===== config.mk =====
export PLATFORM = ihp-sg13g2
export DESIGN_NAME = axil_bram_ctrl
export DESIGN_NICKNAME = d
export VERILOG_FILES = /design/src/rtl/axil_bram_ctrl.sv
export SDC_FILE = /design/constraint.sdc
export NUM_CORES = 1
export LEC_CHECK = 0
export ABC_CLOCK_PERIOD_IN_PS = 1200
export BUFFER_PORTS_ARGS = -buffer_cell sg13g2_buf_2
export CAP_MARGIN = 20
export CELL_PAD_IN_SITES_DETAIL_PLACEMENT = 0
export CELL_PAD_IN_SITES_GLOBAL_PLACEMENT = 1
export CORE_UTILIZATION = 38
export CTS_CLUSTER_DIAMETER = 50
export CTS_CLUSTER_SIZE = 6
export DETAILED_ROUTE_END_ITERATION = 10
export PLACE_DENSITY_LB_ADDON = 0.12
export SLEW_MARGIN = 10
export SYNTH_ARGS = -nofsm -noshare
export SYNTH_HDL_FRONTEND = slang
export SYNTH_SLANG_ARGS = --single-unit

===== constraint.sdc =====
create_clock -name MCLK -period 1.2 [get_ports MCLK]
set_clock_uncertainty 0.05 [all_clocks]
set_input_delay 0.12 -clock MCLK [delete_from_list [all_inputs] [get_ports MCLK]]
set_output_delay 0.12 -clock MCLK [all_outputs]
set_load 0.1 [all_outputs]

===== src/rtl/axil_bram_ctrl.sv =====
// -----------------------------------------------------------------------------
// axil_bram_ctrl
//   AXI4-Lite slave that bridges single-beat reads and writes onto a simple
//   synchronous BRAM port. Only one transaction can be in flight at a time.
//   A write is accepted only when the address and data arrive together. A
//   write wins over a read that is requested in the same cycle.
//
// Ports
//   MCLK, MRESET       sole clock (rising edge); synchronous active-high reset
//   S_AXI_AW*/W*/B*    AXI4-Lite write address, write data, write response
//   S_AXI_AR*/R*       AXI4-Lite read address, read data
//   MEN/MADDR/MDIN/MWE BRAM strobe, byte address (word aligned), write data,
//                      per-byte write enables
//   MDOUT              BRAM read data, valid the cycle after a read strobe
//
// Configuration
//   AXIL_BRAM_CTRL_RANGE_CHECK_EN  when defined, any address with a bit set
//                                  above MADDR_W-1 gets SLVERR and no BRAM
//                                  strobe. When undefined, the upper bits are
//                                  ignored, so such addresses alias.
// -----------------------------------------------------------------------------
module axil_bram_ctrl #(
    parameter  int MEM_DEPTH = 1048576,
    localparam int MADDR_W   = $clog2(MEM_DEPTH)
) (
    input  logic               MCLK,
    input  logic               MRESET,
    input  logic [31:0]        S_AXI_AWADDR,
    input  logic               S_AXI_AWVALID,
    output logic               S_AXI_AWREADY,
    input  logic [31:0]        S_AXI_WDATA,
    input  logic [3:0]         S_AXI_WSTRB,
    input  logic               S_AXI_WVALID,
    output logic               S_AXI_WREADY,
    output logic [1:0]         S_AXI_BRESP,
    output logic               S_AXI_BVALID,
    input  logic               S_AXI_BREADY,
    input  logic [31:0]        S_AXI_ARADDR,
    input  logic               S_AXI_ARVALID,
    output logic               S_AXI_ARREADY,
    output logic [31:0]        S_AXI_RDATA,
    output logic [1:0]         S_AXI_RRESP,
    output logic               S_AXI_RVALID,
    input  logic               S_AXI_RREADY,
    output logic               MEN,
    output logic [MADDR_W-1:0] MADDR,
    output logic [31:0]        MDIN,
    output logic [3:0]         MWE,
    input  logic [31:0]        MDOUT
);

    typedef enum logic [2:0] {
        IDLE  = 3'd0,
        WR    = 3'd1,
        WRESP = 3'd2,
        RD    = 3'd3,
        RCAP  = 3'd4,
        RRESP = 3'd5
    } state_t;

    state_t               state_q, state_d;
    logic [MADDR_W-3:0]   word_q, word_d;     // word address; byte offset is dropped
    logic [31:0]          wdata_q, wdata_d;
    logic [3:0]           wstrb_q, wstrb_d;
    logic [31:0]          rdata_q, rdata_d;
    logic                 oor_q, oor_d;       // captured address is out of range
    logic                 aw_acc_s, ar_acc_s;
    logic [31:0]          unused_addr_s;

    // Byte-offset bits, and in the default build the upper bits, carry no meaning.
    assign unused_addr_s = S_AXI_AWADDR ^ S_AXI_ARADDR;

`ifdef AXIL_BRAM_CTRL_RANGE_CHECK_EN
    function automatic logic addr_out_of_range(input logic [31:0] addr);
        addr_out_of_range = |(addr >> MADDR_W);
    endfunction
`endif

    // Next state, request capture and address-channel accept decisions
    always_comb begin
        state_d  = state_q;
        word_d   = word_q;
        wdata_d  = wdata_q;
        wstrb_d  = wstrb_q;
        rdata_d  = rdata_q;
        oor_d    = oor_q;
        aw_acc_s = 1'b0;
        ar_acc_s = 1'b0;
        if (MRESET) begin
            // Reset overrides any handshake offered in the same cycle.
            state_d = IDLE;
        end else begin
            case (state_q)
                IDLE: begin
                    if (S_AXI_AWVALID && S_AXI_WVALID) begin
                        aw_acc_s = 1'b1;
                        word_d   = S_AXI_AWADDR[MADDR_W-1:2];
                        wdata_d  = S_AXI_WDATA;
                        wstrb_d  = S_AXI_WSTRB;
`ifdef AXIL_BRAM_CTRL_RANGE_CHECK_EN
                        oor_d    = addr_out_of_range(S_AXI_AWADDR);
`else
                        oor_d    = 1'b0;
`endif
                        state_d  = WR;
                    end else if (S_AXI_ARVALID) begin
                        ar_acc_s = 1'b1;
                        word_d   = S_AXI_ARADDR[MADDR_W-1:2];
`ifdef AXIL_BRAM_CTRL_RANGE_CHECK_EN
                        oor_d    = addr_out_of_range(S_AXI_ARADDR);
`else
                        oor_d    = 1'b0;
`endif
                        state_d  = RD;
                    end else begin
                        state_d  = IDLE;
                    end
                end
                WR:    state_d = WRESP;
                WRESP: state_d = S_AXI_BREADY ? IDLE : WRESP;
                RD:    state_d = RCAP;
                RCAP: begin
                    // An out-of-range read never strobed the BRAM, so return zero.
                    rdata_d = oor_q ? 32'h0000_0000 : MDOUT;
                    state_d = RRESP;
                end
                RRESP:   state_d = S_AXI_RREADY ? IDLE : RRESP;
                default: state_d = IDLE;
            endcase
        end
    end

    // State and capture registers
    always_ff @(posedge MCLK) begin
        if (MRESET) begin
            state_q <= IDLE;
            word_q  <= {(MADDR_W-2){1'b0}};
            wdata_q <= 32'h0000_0000;
            wstrb_q <= 4'h0;
            rdata_q <= 32'h0000_0000;
            oor_q   <= 1'b0;
        end else begin
            state_q <= state_d;
            word_q  <= word_d;
            wdata_q <= wdata_d;
            wstrb_q <= wstrb_d;
            rdata_q <= rdata_d;
            oor_q   <= oor_d;
        end
    end

    // Output decode: AXI handshakes/responses and the one-cycle BRAM strobe
    always_comb begin
        S_AXI_AWREADY = aw_acc_s;
        S_AXI_WREADY  = aw_acc_s;
        S_AXI_ARREADY = ar_acc_s;
        S_AXI_BVALID  = 1'b0;
        S_AXI_BRESP   = 2'b00;
        S_AXI_RVALID  = 1'b0;
        S_AXI_RRESP   = 2'b00;
        S_AXI_RDATA   = 32'h0000_0000;
        MEN           = 1'b0;
        MADDR         = {MADDR_W{1'b0}};
        MDIN          = 32'h0000_0000;
        MWE           = 4'h0;
        if (!MRESET) begin
            case (state_q)
                WR: begin
                    MEN   = ~oor_q;
                    MWE   = oor_q ? 4'h0 : wstrb_q;
                    MADDR = {word_q, 2'b00};
                    MDIN  = wdata_q;
                end
                RD: begin
                    MEN   = ~oor_q;
                    MADDR = {word_q, 2'b00};
                end
                WRESP: begin
                    S_AXI_BVALID = 1'b1;
                    S_AXI_BRESP  = oor_q ? 2'b10 : 2'b00;
                end
                RRESP: begin
                    S_AXI_RVALID = 1'b1;
                    S_AXI_RRESP  = oor_q ? 2'b10 : 2'b00;
                    S_AXI_RDATA  = rdata_q;
                end
                default: begin
                end
            endcase
        end else begin
        end
    end

endmodule


# Yosys cells after proc, flatten, opt, wreduce, memory -nomap -nowiden
# Index checks and enable logic that the tools add are counted.
# word_totals
ff_bits,90
input_bits,139
output_inout_bits,98
elab_cells,55
# classes
eq_ne,5
n_mux,37
bitwise,1
reduce_logical,6
# op_table
operator,n
$mux 32,5
$mux 20,2
$mux 18,2
$pmux 3 s6,1
$mux 2,8
$mux 1,15
$mux 4,3
$eq 3x2->1 const B,2
$eq 3x3->1 const B,2
$reduce_and 2->1,2
$eq 3x1->1 const B,1
$logic_not 3->1,1
$mux 3,1
$reduce_bool 2->1,1
$reduce_or 2->1,1
$logic_and 1x1->1,1
$not 1->1,1

# Depth between registers and ports, before layout
# Gate-level depths: netlist (run 1).
# depth
word_depth,4
ltp_mapped,7
depth_no_buf,4

# Worst setup path after synthesis (run 1)
# OpenSTA, ideal clock, no wires.
# synth_path
path_type,register to output
startpoint,register state_q[2]
endpoint,output port S_AXI_WREADY
t_arrival_ns,1.779
required_time_ns,1.030
setup_slack_ns,-0.749
stages_incl_launch_ff,8
n_path_buf,4
cell_sequence,dfrbpq_1 -> buf_16 -> nor3_2 -> nand2_1 -> buf_4 -> buf_4 -> nor2_1 -> buf_1
# synth_between
elab_chain_cells,3
# synth_lines
element,line_no,source
from (decl),61,"state_t state_q, state_d;"
from (signal assigned),143,state_q <= state_d;
$logic_not 3->1,93,case (state_q)
$mux 1,93,
$mux 1,89,if (MRESET) begin
to (decl),34,"output logic S_AXI_WREADY,"
# Every way passes these cells.

# Worst setup path after layout (run 1)
# layout_path
startpoint,register state_q[0]
endpoint,output port MWE[2]
# layout_between
elab_chain_cells,3
# layout_lines
element,line_no,source
$eq 3x1->1,167,case (state_q)
$mux 4,167,
$mux 4,166,if (!MRESET) begin
to (decl),48,"output logic [3:0] MWE,"
# Every way passes these cells.

==> results of run 1 <==
-- worst max-delay path, delay by kind of cell (launching register included) --
| kind | cells | cell delay (ns) |
|---|---|---|
| buf+inv | 4 | 0.35 |
| simple gates | 3 | 0.29 |
| flops | 1 | 0.19 |
-- power by group through the flow --
| stage | Combinational, W | Clock, W | Sequential, W |
|---|---|---|---|
| floorplan | 0.000754 | 0 | 0.00434 |
| global placement | 0.00108 | 0 | 0.00436 |
| detailed placement | 0.00110 | 0 | 0.00437 |
| CTS | 0.00140 | 0.00302 | 0.00433 |
| global route | 0.00164 | 0.00313 | 0.00434 |
| finish | 0.00154 | 0.00295 | 0.00433 |
-- through the flow --
stage	TNS [ns]	cell area (um^2)	instances	util, %
6_report	-7.85	17900	974	77.8
5_1_grt	-17.71	17900	974	77.8
4_1_cts	-13.74	17500	966	75.9
3_5_place_dp	-0.0622	14800	855	64.2
3_3_place_gp	-0.0358	14800	854	64.2
2_1_floorplan	-0.509	9600	628	-
-- synth_stat cells, drive strengths merged --
cell / count / area share (%)
inv: 2 / 0.12
nor4: 2 / 0.25
a21oi: 73 / 8.4
nand2: 138 / 13
a221oi: 1 / 0.16
nor2b: 1 / 0.14
nand2b: 3 / 0.37
nor3: 20 / 2.9
nor2: 45 / 4.2
buf: 50 / 8.6
or2: 2 / 0.20
nand3: 1 / 0.10
tiehi: 1 / 0.082
dfrbpq: 89 / 49
and2: 88 / 9.0
mux2: 18 / 3.7
tielo: 1 / 0.082
-- layout make-up --
cell class / instances / area (um^2) / area share, %
Timing Repair Buffer: 372 / 8090 / 45.2
Sequential cell: 89 / 4370 / 24.4
Multi-Input combinational cell: 392 / 3950 / 22.1
Clock buffer: 17 / 749 / 4.19
Tie cell: 95 / 689 / 3.85
Clock inverter: 7 / 38.1 / 0.213
Inverter: 2 / 12.7 / 0.0710
-- sequential cells by signal, summed over array words and instances, names as in the netlist --
| name | cells |
|---|---|
| state_q | 3 |
| word_q | 18 |
| rdata_q | 32 |
| wstrb_q | 4 |
| wdata_q | 32 |
-- final timing paths --
check | from | to | cells past startpoint
max | state_q[0] | MWE[2] | 7
min | S_AXI_ARVALID | state_q[1] | 3
min reg2reg | rdata_q[16] | rdata_q[16] | 2
max reg2reg | state_q[0] | wdata_q[14] | 9
-- repair_timing --
item | 4_1_cts | 5_1_grt
hold buffers | 71 | 0
pin swaps | 24 | 21
gates resized for setup | 124 | 42
setup buffers | 16 | 11
hold endpoints to repair | 70 | 0
setup endpoints to repair | 97 | 155
-- cell families after synthesis --
| logic type | after synthesis | synth area share (%) |
|---|---|---|
| multiplexers | 18 | 3.68 |
| AND/OR/NAND/NOR | 300 | 29.7 |
| buffers and inverters | 52 | 8.71 |
| AO/OA/AOI/OAI | 74 | 8.61 |
| other | 2 | 0.164 |
| flip-flops | 89 | 49.1 |
-- routing by layer --
layer,vias to the layer above,GRT usage (%),part of all wire [%]
Metal1,2560,-,-
Metal2,2139,25.4,60
Metal3,64,12.7,39
Metal4,0,0.113,1.4
Metal5,-,0,0
==> metrics.log, run 1 <==
[metrics] status: finished with violations
[metrics] violated checks: negative hold slack, max-fanout violations, negative setup slack
[metrics] fin crit period: 1.31 ns
[metrics] initial DRC count: 204
[metrics] final routed wirelength across all metal layers: 24400 um
[metrics] number of top-level pins: 237
[metrics] Max H-tree Level: 4
[metrics] switching share of power: 19.3%
[metrics] power density relative to cell area: 493 nW/um^2
[metrics] total half-perimeter wirelength after legalization and detailed placement: 18000 um
[metrics] cell repeated most along the worst path: sg13g2_buf_16
[metrics] core area: 23000 um^2
[metrics] normalized max-slew margin: 89.8%
[metrics] most common library cell in the layout ignoring fill and taps: sg13g2_buf_2
[metrics] average instance area after synthesis: 16.6 um^2
[metrics] Final Worst Setup Slack: -0.113 ns
[metrics] largest stage delay on the critical path: 0.19 ns
[metrics] number of hold violations in the final report: 1
[metrics] placement-stage worst setup slack: -0.0106 ns
[metrics] arrival time reported for the critical path endpoint: 1.14 ns
[metrics] share of power burned in registers: 49.1%
[metrics] first-pass GRT wire length: 36800 um
[metrics] upper clock frequency limit: 762 MHz
[metrics] Metal3 Wirelength: 9410 um
[metrics] diodes inserted: 0
[metrics] crit end category: primary output
[metrics] First-pass DRT Iterations: 4
[metrics] Max Fanout on Critical Path: 8
[metrics] CTS clock-pin slew for the worst setup and hold paths: 0.03 ns
[metrics] Max Cap Viol: 0
[metrics] final clock period utilization by the worst path: 109%
[metrics] vias in the first global route: 5070
[metrics] Cell Int Power: 0.00712 W
[metrics] GP Congestion: 0.557
[metrics] max-fanout violation count: 1
[metrics] Site Rows: 40
[metrics] worst-margin pin slew: 0.256 ns
[metrics] Die ar.: 35300 um^2
[metrics] via count normalized by instance count: 4.89
[metrics] largest buffer count on any clock path: 2
[metrics] starting density of the core: 38.6%
[metrics] peak supply drop: 8.44 mV
[metrics] commonest non-fill, non-tap cells in the layout: sg13g2_buf_2, sg13g2_buf_16, sg13g2_nand2_1, sg13g2_tiehi, sg13g2_dfrbpq_1
[metrics] Setup Crit Path Kind: reg -> out
[metrics] Critical-path top delay cell: sg13g2_dfrbpq_2
[metrics] CP Cell Sequence: nand2b_2 -> nor3_2 -> buf_8 -> buf_16 -> buf_2 -> and2_2 -> buf_16
[metrics] Die X-Extent: 188 um
[metrics] residual overflow from global routing: 0
[metrics] Hold Slack: -0.00784 ns
[metrics] Die Ht: 188 um
[metrics] clock network power share: 33.5%
[metrics] pin count of the biggest net entering global routing: 17
[metrics] fraction of layout cells with a size suffix above 1: 46.5%
[metrics] Synth Register Bits: 89
[metrics] buffer type at the clock tree root: sg13g2_buf_8
[metrics] leakage power: 591 nW
[metrics] post-synthesis instance total: 535
[metrics] overall global routing resource usage: 9.17%
[metrics] netlist area before placement: 8870 um^2
[metrics] post-layout total power: 0.00882 W
[metrics] clock tree from TritonCTS: built
[metrics] Final Net Count: 1108
[metrics] count of unresolved DRC violations after routing: 0
[metrics] CTS buffer count: 17
[metrics] Worst Hold Class: in -> reg
[metrics] WL per Instance: 25.0 um
[metrics] antenna violation net count after detailed routing: 0
[metrics] layout filler cell count: 872
[metrics] antenna violations before repair: 0
[metrics] flop2flop setup slack: -0.02 ns
[metrics] Logic pwr share: 17.4%
[metrics] part of the Yosys area used for sequential elements: 49.1%
[metrics] Area growth syn-to-layout: 102%
[metrics] switching power: 0.00170 W
[metrics] Metal2 wire length: 14600 um
[metrics] Distinct cells, synth: 26
[metrics] Tapcells: 0
[metrics] crit start category: flip-flop
[metrics] total Metal4 wirelength after detailed routing: 344 um
[metrics] number of failing setup endpoints in the final timing report: 108
[metrics] fin. max-slew vios: 0
[metrics] data required time at the worst endpoint: 1.03 ns
[metrics] port buffer count: 202
[metrics] number of sinks on the clock net: 89
[metrics] clock latency reported for the late side of the worst-skew pair: 0.29 ns
[metrics] routed via count: 4763
[metrics] Yosys Warn Count: 1
[metrics] RSZ-0062 raised after global routing: yes
(Power assumes the default switching activity.)
==> run 2: changes to the inputs <==
- PLACE_DENSITY_LB_ADDON: 0.12 -> 0.3
==> run 2 against run 1 <==
The flow finishes with violations (max-fanout violations, negative setup slack). First-iteration DRC count grew 7.4%. Final area shrank 1.2%. Combinational power shrank 4%. Clock-buffer cell count is the same. Hold slack gained 0.078 ns. Critical path type unchanged.
==> metrics.log, run 2 (synthesis gave the netlist of run 1 again) <==
[metrics] Final Net Count: 1095
[metrics] pin count of the biggest net entering global routing: 17
[metrics] worst-margin pin slew: 0.246 ns
[metrics] Setup Crit Path Kind: reg -> out
[metrics] initial DRC count: 219
[metrics] crit start category: flip-flop
[metrics] routed via count: 4729
[metrics] Final Worst Setup Slack: -0.128 ns
[metrics] RSZ-0062 raised after global routing: yes
[metrics] post-place instance area: 14600 um^2
[metrics] share of power burned in registers: 49.5%
[metrics] WL per Instance: 25.5 um
[metrics] overall global routing resource usage: 9.20%
[metrics] Metal4 layer usage reported by global route: 0.251%
[metrics] number of failing setup endpoints in the final timing report: 100
[metrics] number of sinks on the clock net: 89
[metrics] count of unresolved DRC violations after routing: 0
[metrics] clock latency reported for the late side of the worst-skew pair: 0.29 ns
[metrics] antenna violation net count after detailed routing: 0
[metrics] GP Congestion: 0.565
[metrics] CTS buffer count: 17
[metrics] accumulated negative setup slack: -8.68 ns
[metrics] normalized max-slew margin: 90.2%
[metrics] via count normalized by instance count: 4.92
[metrics] Die ar.: 35300 um^2
[metrics] first-pass GRT wire length: 36900 um
[metrics] max-fanout violation count: 1
[metrics] fin. max-slew vios: 0
[metrics] Logic pwr share: 17.0%
[metrics] residual overflow from global routing: 0
[metrics] Max H-tree Level: 4
[metrics] total half-perimeter wirelength after legalization and detailed placement: 18100 um
[metrics] fin crit period: 1.33 ns
[metrics] Cell Int Power: 0.00705 W
[metrics] violated checks: max-fanout violations, negative setup slack
[metrics] Top Registers: rdata_q: 32 flops, wdata_q: 32 flops, word_q: 18 flops
[metrics] First-pass DRT Iterations: 4
[metrics] Die X-Extent: 188 um
[metrics] port buffer count: 202
[metrics] peak supply drop: 7.50 mV
[metrics] Max Cap Viol: 0
[metrics] power density relative to cell area: 495 nW/um^2
[metrics] CTS clock-pin slew for the worst setup and hold paths: 0.03 ns
[metrics] layout filler cell count: 873
[metrics] final instance area: 17700 um^2
[metrics] Worst Hold Class: in -> reg
[metrics] Site Rows: 40
[metrics] Metal2 track demand over resource in global routing: 24.9%
[metrics] core utilization of the finished layout: 76.9%
[metrics] upper clock frequency limit: 753 MHz
[metrics] buffer type at the clock tree root: sg13g2_buf_8
[metrics] Area growth syn-to-layout: 99.3%
[metrics] Most Crowded Layer GR: Metal2
[metrics] leakage power: 598 nW
[metrics] arrival time reported for the critical path endpoint: 1.16 ns
[metrics] switching power: 0.00170 W
[metrics] Die Ht: 188 um
[metrics] placement-stage worst setup slack: -0.0360 ns
[metrics] multi-input combinational cell area: 4140 um^2
[metrics] antenna violations before repair: 0
[metrics] largest buffer count on any clock path: 2
[metrics] most common library cell in the layout ignoring fill and taps: sg13g2_buf_2
[metrics] number of top-level pins: 237
[metrics] final clock period utilization by the worst path: 111%
[metrics] core area: 23000 um^2
[metrics] clock network power share: 33.5%
[metrics] switching share of power: 19.4%
[metrics] crit end category: primary output
[metrics] starting density of the core: 38.6%
[metrics] status: finished with violations
[metrics] final routed wirelength across all metal layers: 24500 um
[metrics] commonest non-fill, non-tap cells in the layout: sg13g2_buf_2, sg13g2_buf_16, sg13g2_nand2_1, sg13g2_tiehi
[metrics] diodes inserted: 0
[metrics] Max Fanout on Critical Path: 7
[metrics] fraction of layout cells with a size suffix above 1: 49.3%
[metrics] total area of sequential cells: 4370 um^2
[metrics] number of hold violations in the final report: 0
[metrics] data required time at the worst endpoint: 1.03 ns
[metrics] vias in the first global route: 5058
[metrics] Tapcells: 0
[metrics] Metal3 usage: 13.0%
[metrics] clock tree from TritonCTS: built
==> run 2: worst paths after layout <==
path | slack, ns | endpoint | from | depth (start not counted)
min reg2reg | 0.25 | rdata_q[29] | rdata_q[29] | 2
max reg2reg | -0.03 | word_q[9] | state_q[1] | 8
max | -0.13 | S_AXI_RDATA[30] | state_q[2] | 6
min | 0.07 | rdata_q[29] | MRESET | 3
==> run 2: layer usage <==
layer	wire length [um]	up-vias
Metal5	0	-
Metal4	483	0
Metal3	9570	68
Metal2	14500	2125
Metal1	-	2536
==> run 2: critical path, stage by stage (launching register included) <==
cell and delay (ns):
sg13g2_dfrbpq_2 0.23, sg13g2_nand2b_2 0.08, sg13g2_nor2_2 0.13, sg13g2_buf_8 0.12, sg13g2_buf_8 0.08, sg13g2_and2_2 0.13
sg13g2_buf_16 0.10
==> run 2: what timing repair did <==
action	4_1_cts	5_1_grt
hold buffers	71	0
setup endpoints to repair	99	155
hold endpoints to repair	70	0
resized for setup	116	69
setup buffers	10	9
pin swaps	27	66
==> run 2: power groups by stage <==
| stage | sequential, W | clock, W | combinational [W] |
|---|---|---|---|
| 3_3_place_gp | 0.00436 | 0 | 0.00105 |
| 3_5_place_dp | 0.00437 | 0 | 0.00107 |
| 4_1_cts | 0.00433 | 0.00299 | 0.00134 |
| 5_1_grt | 0.00435 | 0.00311 | 0.00158 |
| 6_report | 0.00434 | 0.00293 | 0.00148 |
| 2_1_floorplan | 0.00434 | 0 | 0.000754 |
==> run 2: through the flow <==
step	power [W]	std cells	hold WS (ns)
global placement	0.00541	848	0.235
finish	0.00875	961	0.0705
global route	0.00904	961	0.0624
detailed placement	0.00543	848	0.239
CTS	0.00865	953	0.0484
floorplan	0.00510	628	0.169
==> run 2: final cells by class <==
class / instances / area share [%]
Multi-Input combinational cell: 392 / 23.4
Clock buffer: 17 / 4.24
Sequential cell: 89 / 24.7
Inverter: 2 / 0.0616
Clock inverter: 7 / 0.215
Tie cell: 95 / 3.90
Timing Repair Buffer: 359 / 43.5
==> run 3: changes to the inputs <==
- CTS_CLUSTER_DIAMETER: 50 -> 80
- SKIP_CTS_REPAIR_TIMING: default -> 1
==> run 3 against run 2 <==
The flow still finishes with violations (max-fanout violations, negative setup slack). Die area unchanged. Flip-flop and latch count unchanged. Sequential power about the same. Clock-buffer cell count stayed put. Routed wire length fell by 1.4%. Utilization shrank 0.83 points. Setup slack worse by 0.075 ns. Global-route usage is 1.0 points lower. Register-to-register slack improved by 0.07 ns. Clock power barely moved. Critical endpoint unchanged. Largest cell class unchanged. Largest power group unchanged. Highest routed layer is now Metal5.
==> metrics.log, run 3 (synthesis gave the netlist of run 1 again) <==
[metrics] most common library cell in the layout ignoring fill and taps: sg13g2_buf_2
[metrics] data required time at the worst endpoint: 1.03 ns
[metrics] clock latency reported for the late side of the worst-skew pair: 0.29 ns
[metrics] total area of sequential cells: 4370 um^2
[metrics] Site Rows: 40
[metrics] fraction of layout cells with a size suffix above 1: 45.8%
[metrics] violated checks: max-fanout violations, negative setup slack
[metrics] layout filler cell count: 891
[metrics] Area growth syn-to-layout: 97.2%
[metrics] Cell Int Power: 0.00700 W
[metrics] Max H-tree Level: 4
[metrics] Die X-Extent: 188 um
[metrics] crit end category: primary output
[metrics] placement-stage worst setup slack: -0.0360 ns
[metrics] count of unresolved DRC violations after routing: 0
[metrics] first-pass GRT wire length: 32700 um
[metrics] multi-input combinational cell area: 3980 um^2
[metrics] starting density of the core: 38.6%
[metrics] switching share of power: 19.3%
[metrics] clock network power share: 33.9%
[metrics] number of sinks on the clock net: 89
[metrics] Worst Hold Class: in -> reg
[metrics] status: finished with violations
[metrics] Metal2 wire length: 14200 um
[metrics] arrival time reported for the critical path endpoint: 1.23 ns
[metrics] residual overflow from global routing: 0
[metrics] Hold Slack: 0.0693 ns
[metrics] CTS buffer count: 17
[metrics] leakage power: 605 nW
[metrics] crit start category: flip-flop
[metrics] RSZ-0062 raised after global routing: yes
[metrics] overall global routing resource usage: 8.17%
[metrics] number of failing setup endpoints in the final timing report: 89
[metrics] antenna violation net count after detailed routing: 0
[metrics] diodes inserted: 0
[metrics] clock tree from TritonCTS: built
[metrics] upper clock frequency limit: 713 MHz
[metrics] total Metal4 wirelength after detailed routing: 338 um
[metrics] commonest non-fill, non-tap cells in the layout: sg13g2_buf_2, sg13g2_buf_16, sg13g2_nand2_1, sg13g2_tiehi
[metrics] final clock period utilization by the worst path: 117%
[metrics] Critical-path top delay cell: sg13g2_dfrbpq_2
[metrics] Top Registers: rdata_q: 32 flops, wdata_q: 32 flops, word_q: 18 flops
[metrics] GP Congestion: 0.565
[metrics] switching power: 0.00167 W
[metrics] CTS clock-pin slew for the worst setup and hold paths: 0.03 ns
[metrics] via count normalized by instance count: 4.86
[metrics] initial DRC count: 206
[metrics] number of top-level pins: 237
[metrics] number of hold violations in the final report: 0
[metrics] normalized max-slew margin: 90.0%
[metrics] Setup Crit Path Kind: reg -> out
[metrics] routed via count: 4700
[metrics] total half-perimeter wirelength after legalization and detailed placement: 18100 um
[metrics] Metal3 Wirelength: 9600 um
[metrics] First-pass DRT Iterations: 4
[metrics] peak supply drop: 7.52 mV
[metrics] Max Fanout on Critical Path: 7
[metrics] Final Net Count: 1101
[metrics] largest stage delay on the critical path: 0.23 ns
[metrics] Logic pwr share: 16.2%
[metrics] fin. max-slew vios: 0
[metrics] CP Cell Sequence: nand2b_2 -> nor2_2 -> buf_8 -> buf_1 -> buf_1 -> and2_2 -> buf_16
[metrics] share of power burned in registers: 50.0%
[metrics] Die Ht: 188 um
[metrics] Final Worst Setup Slack: -0.203 ns
[metrics] power density relative to cell area: 496 nW/um^2
[metrics] max-fanout violation count: 1
[metrics] Tapcells: 0
[metrics] vias in the first global route: 4614
[metrics] final routed wirelength across all metal layers: 24200 um
[metrics] core area: 23000 um^2
[metrics] WL per Instance: 25.0 um
[metrics] cell repeated most along the worst path: sg13g2_buf_1
[metrics] worst-margin pin slew: 0.250 ns
[metrics] antenna violations before repair: 0
[metrics] port buffer count: 202
[metrics] fin crit period: 1.40 ns
[metrics] buffer type at the clock tree root: sg13g2_buf_8
[metrics] accumulated negative setup slack: -9.98 ns
[metrics] Die ar.: 35300 um^2
[metrics] largest buffer count on any clock path: 2
[metrics] Max Cap Viol: 0
[metrics] pin count of the biggest net entering global routing: 17
==> run 3: stage by stage <==
stage               instances  cell area (um^2)  total power (W)  util (%)
floorplan                 628              9600          0.00510         -
global placement          848             14600          0.00541      63.5
detailed placement        848             14600          0.00543      63.5
CTS                       872             15400          0.00839      66.9
global route              967             17500          0.00896      76.0
finish                    967             17500          0.00868      76.0
==> run 3: layout make-up <==
type | instances | share of cell area [%]
Timing Repair Buffer | 365 | 43.8
Sequential cell | 89 | 25.0
Multi-Input combinational cell | 392 | 22.8
Clock buffer | 17 | 4.28
Tie cell | 95 | 3.94
Clock inverter | 7 | 0.218
Inverter | 2 | 0.0622
==> run 3: critical path: cells and delay by family, from the launching register on <==
| kind | cells | cell delay (ns) |
|---|---|---|
| and+or+nand+nor | 3 | 0.32 |
| DFF | 1 | 0.23 |
| buffers and inverters | 4 | 0.39 |
==> run 3: power by group through the flow <==
stage | Clock (W) | Combinational (W) | Sequential, W
3_5_place_dp | 0 | 0.00107 | 0.00437
4_1_cts | 0.00299 | 0.00108 | 0.00433
6_report | 0.00294 | 0.00140 | 0.00433
5_1_grt | 0.00311 | 0.00150 | 0.00434
3_3_place_gp | 0 | 0.00105 | 0.00436
2_1_floorplan | 0 | 0.000754 | 0.00434
==> run 3: layer usage <==
| metal | track usage [%] | part of all wire [%] |
|---|---|---|
| Metal2 | 20.9 | 59 |
| Metal3 | 12.7 | 40 |
| Metal4 | 0 | 1.4 |
| Metal5 | 0 | 0.021 |
==> run 3: path summary, 6_finish.rpt <==
| check | to | slack (ns) | startpoint | cells past startpoint |
|---|---|---|---|---|
| setup / recovery | S_AXI_RDATA[30] | -0.20 | state_q[2] | 7 |
| hold / removal | rdata_q[29] | 0.07 | MRESET | 3 |
| setup reg to reg | rdata_q[22] | 0.04 | state_q[2] | 6 |
| hold reg to reg | wdata_q[19] | 0.25 | wdata_q[19] | 2 |
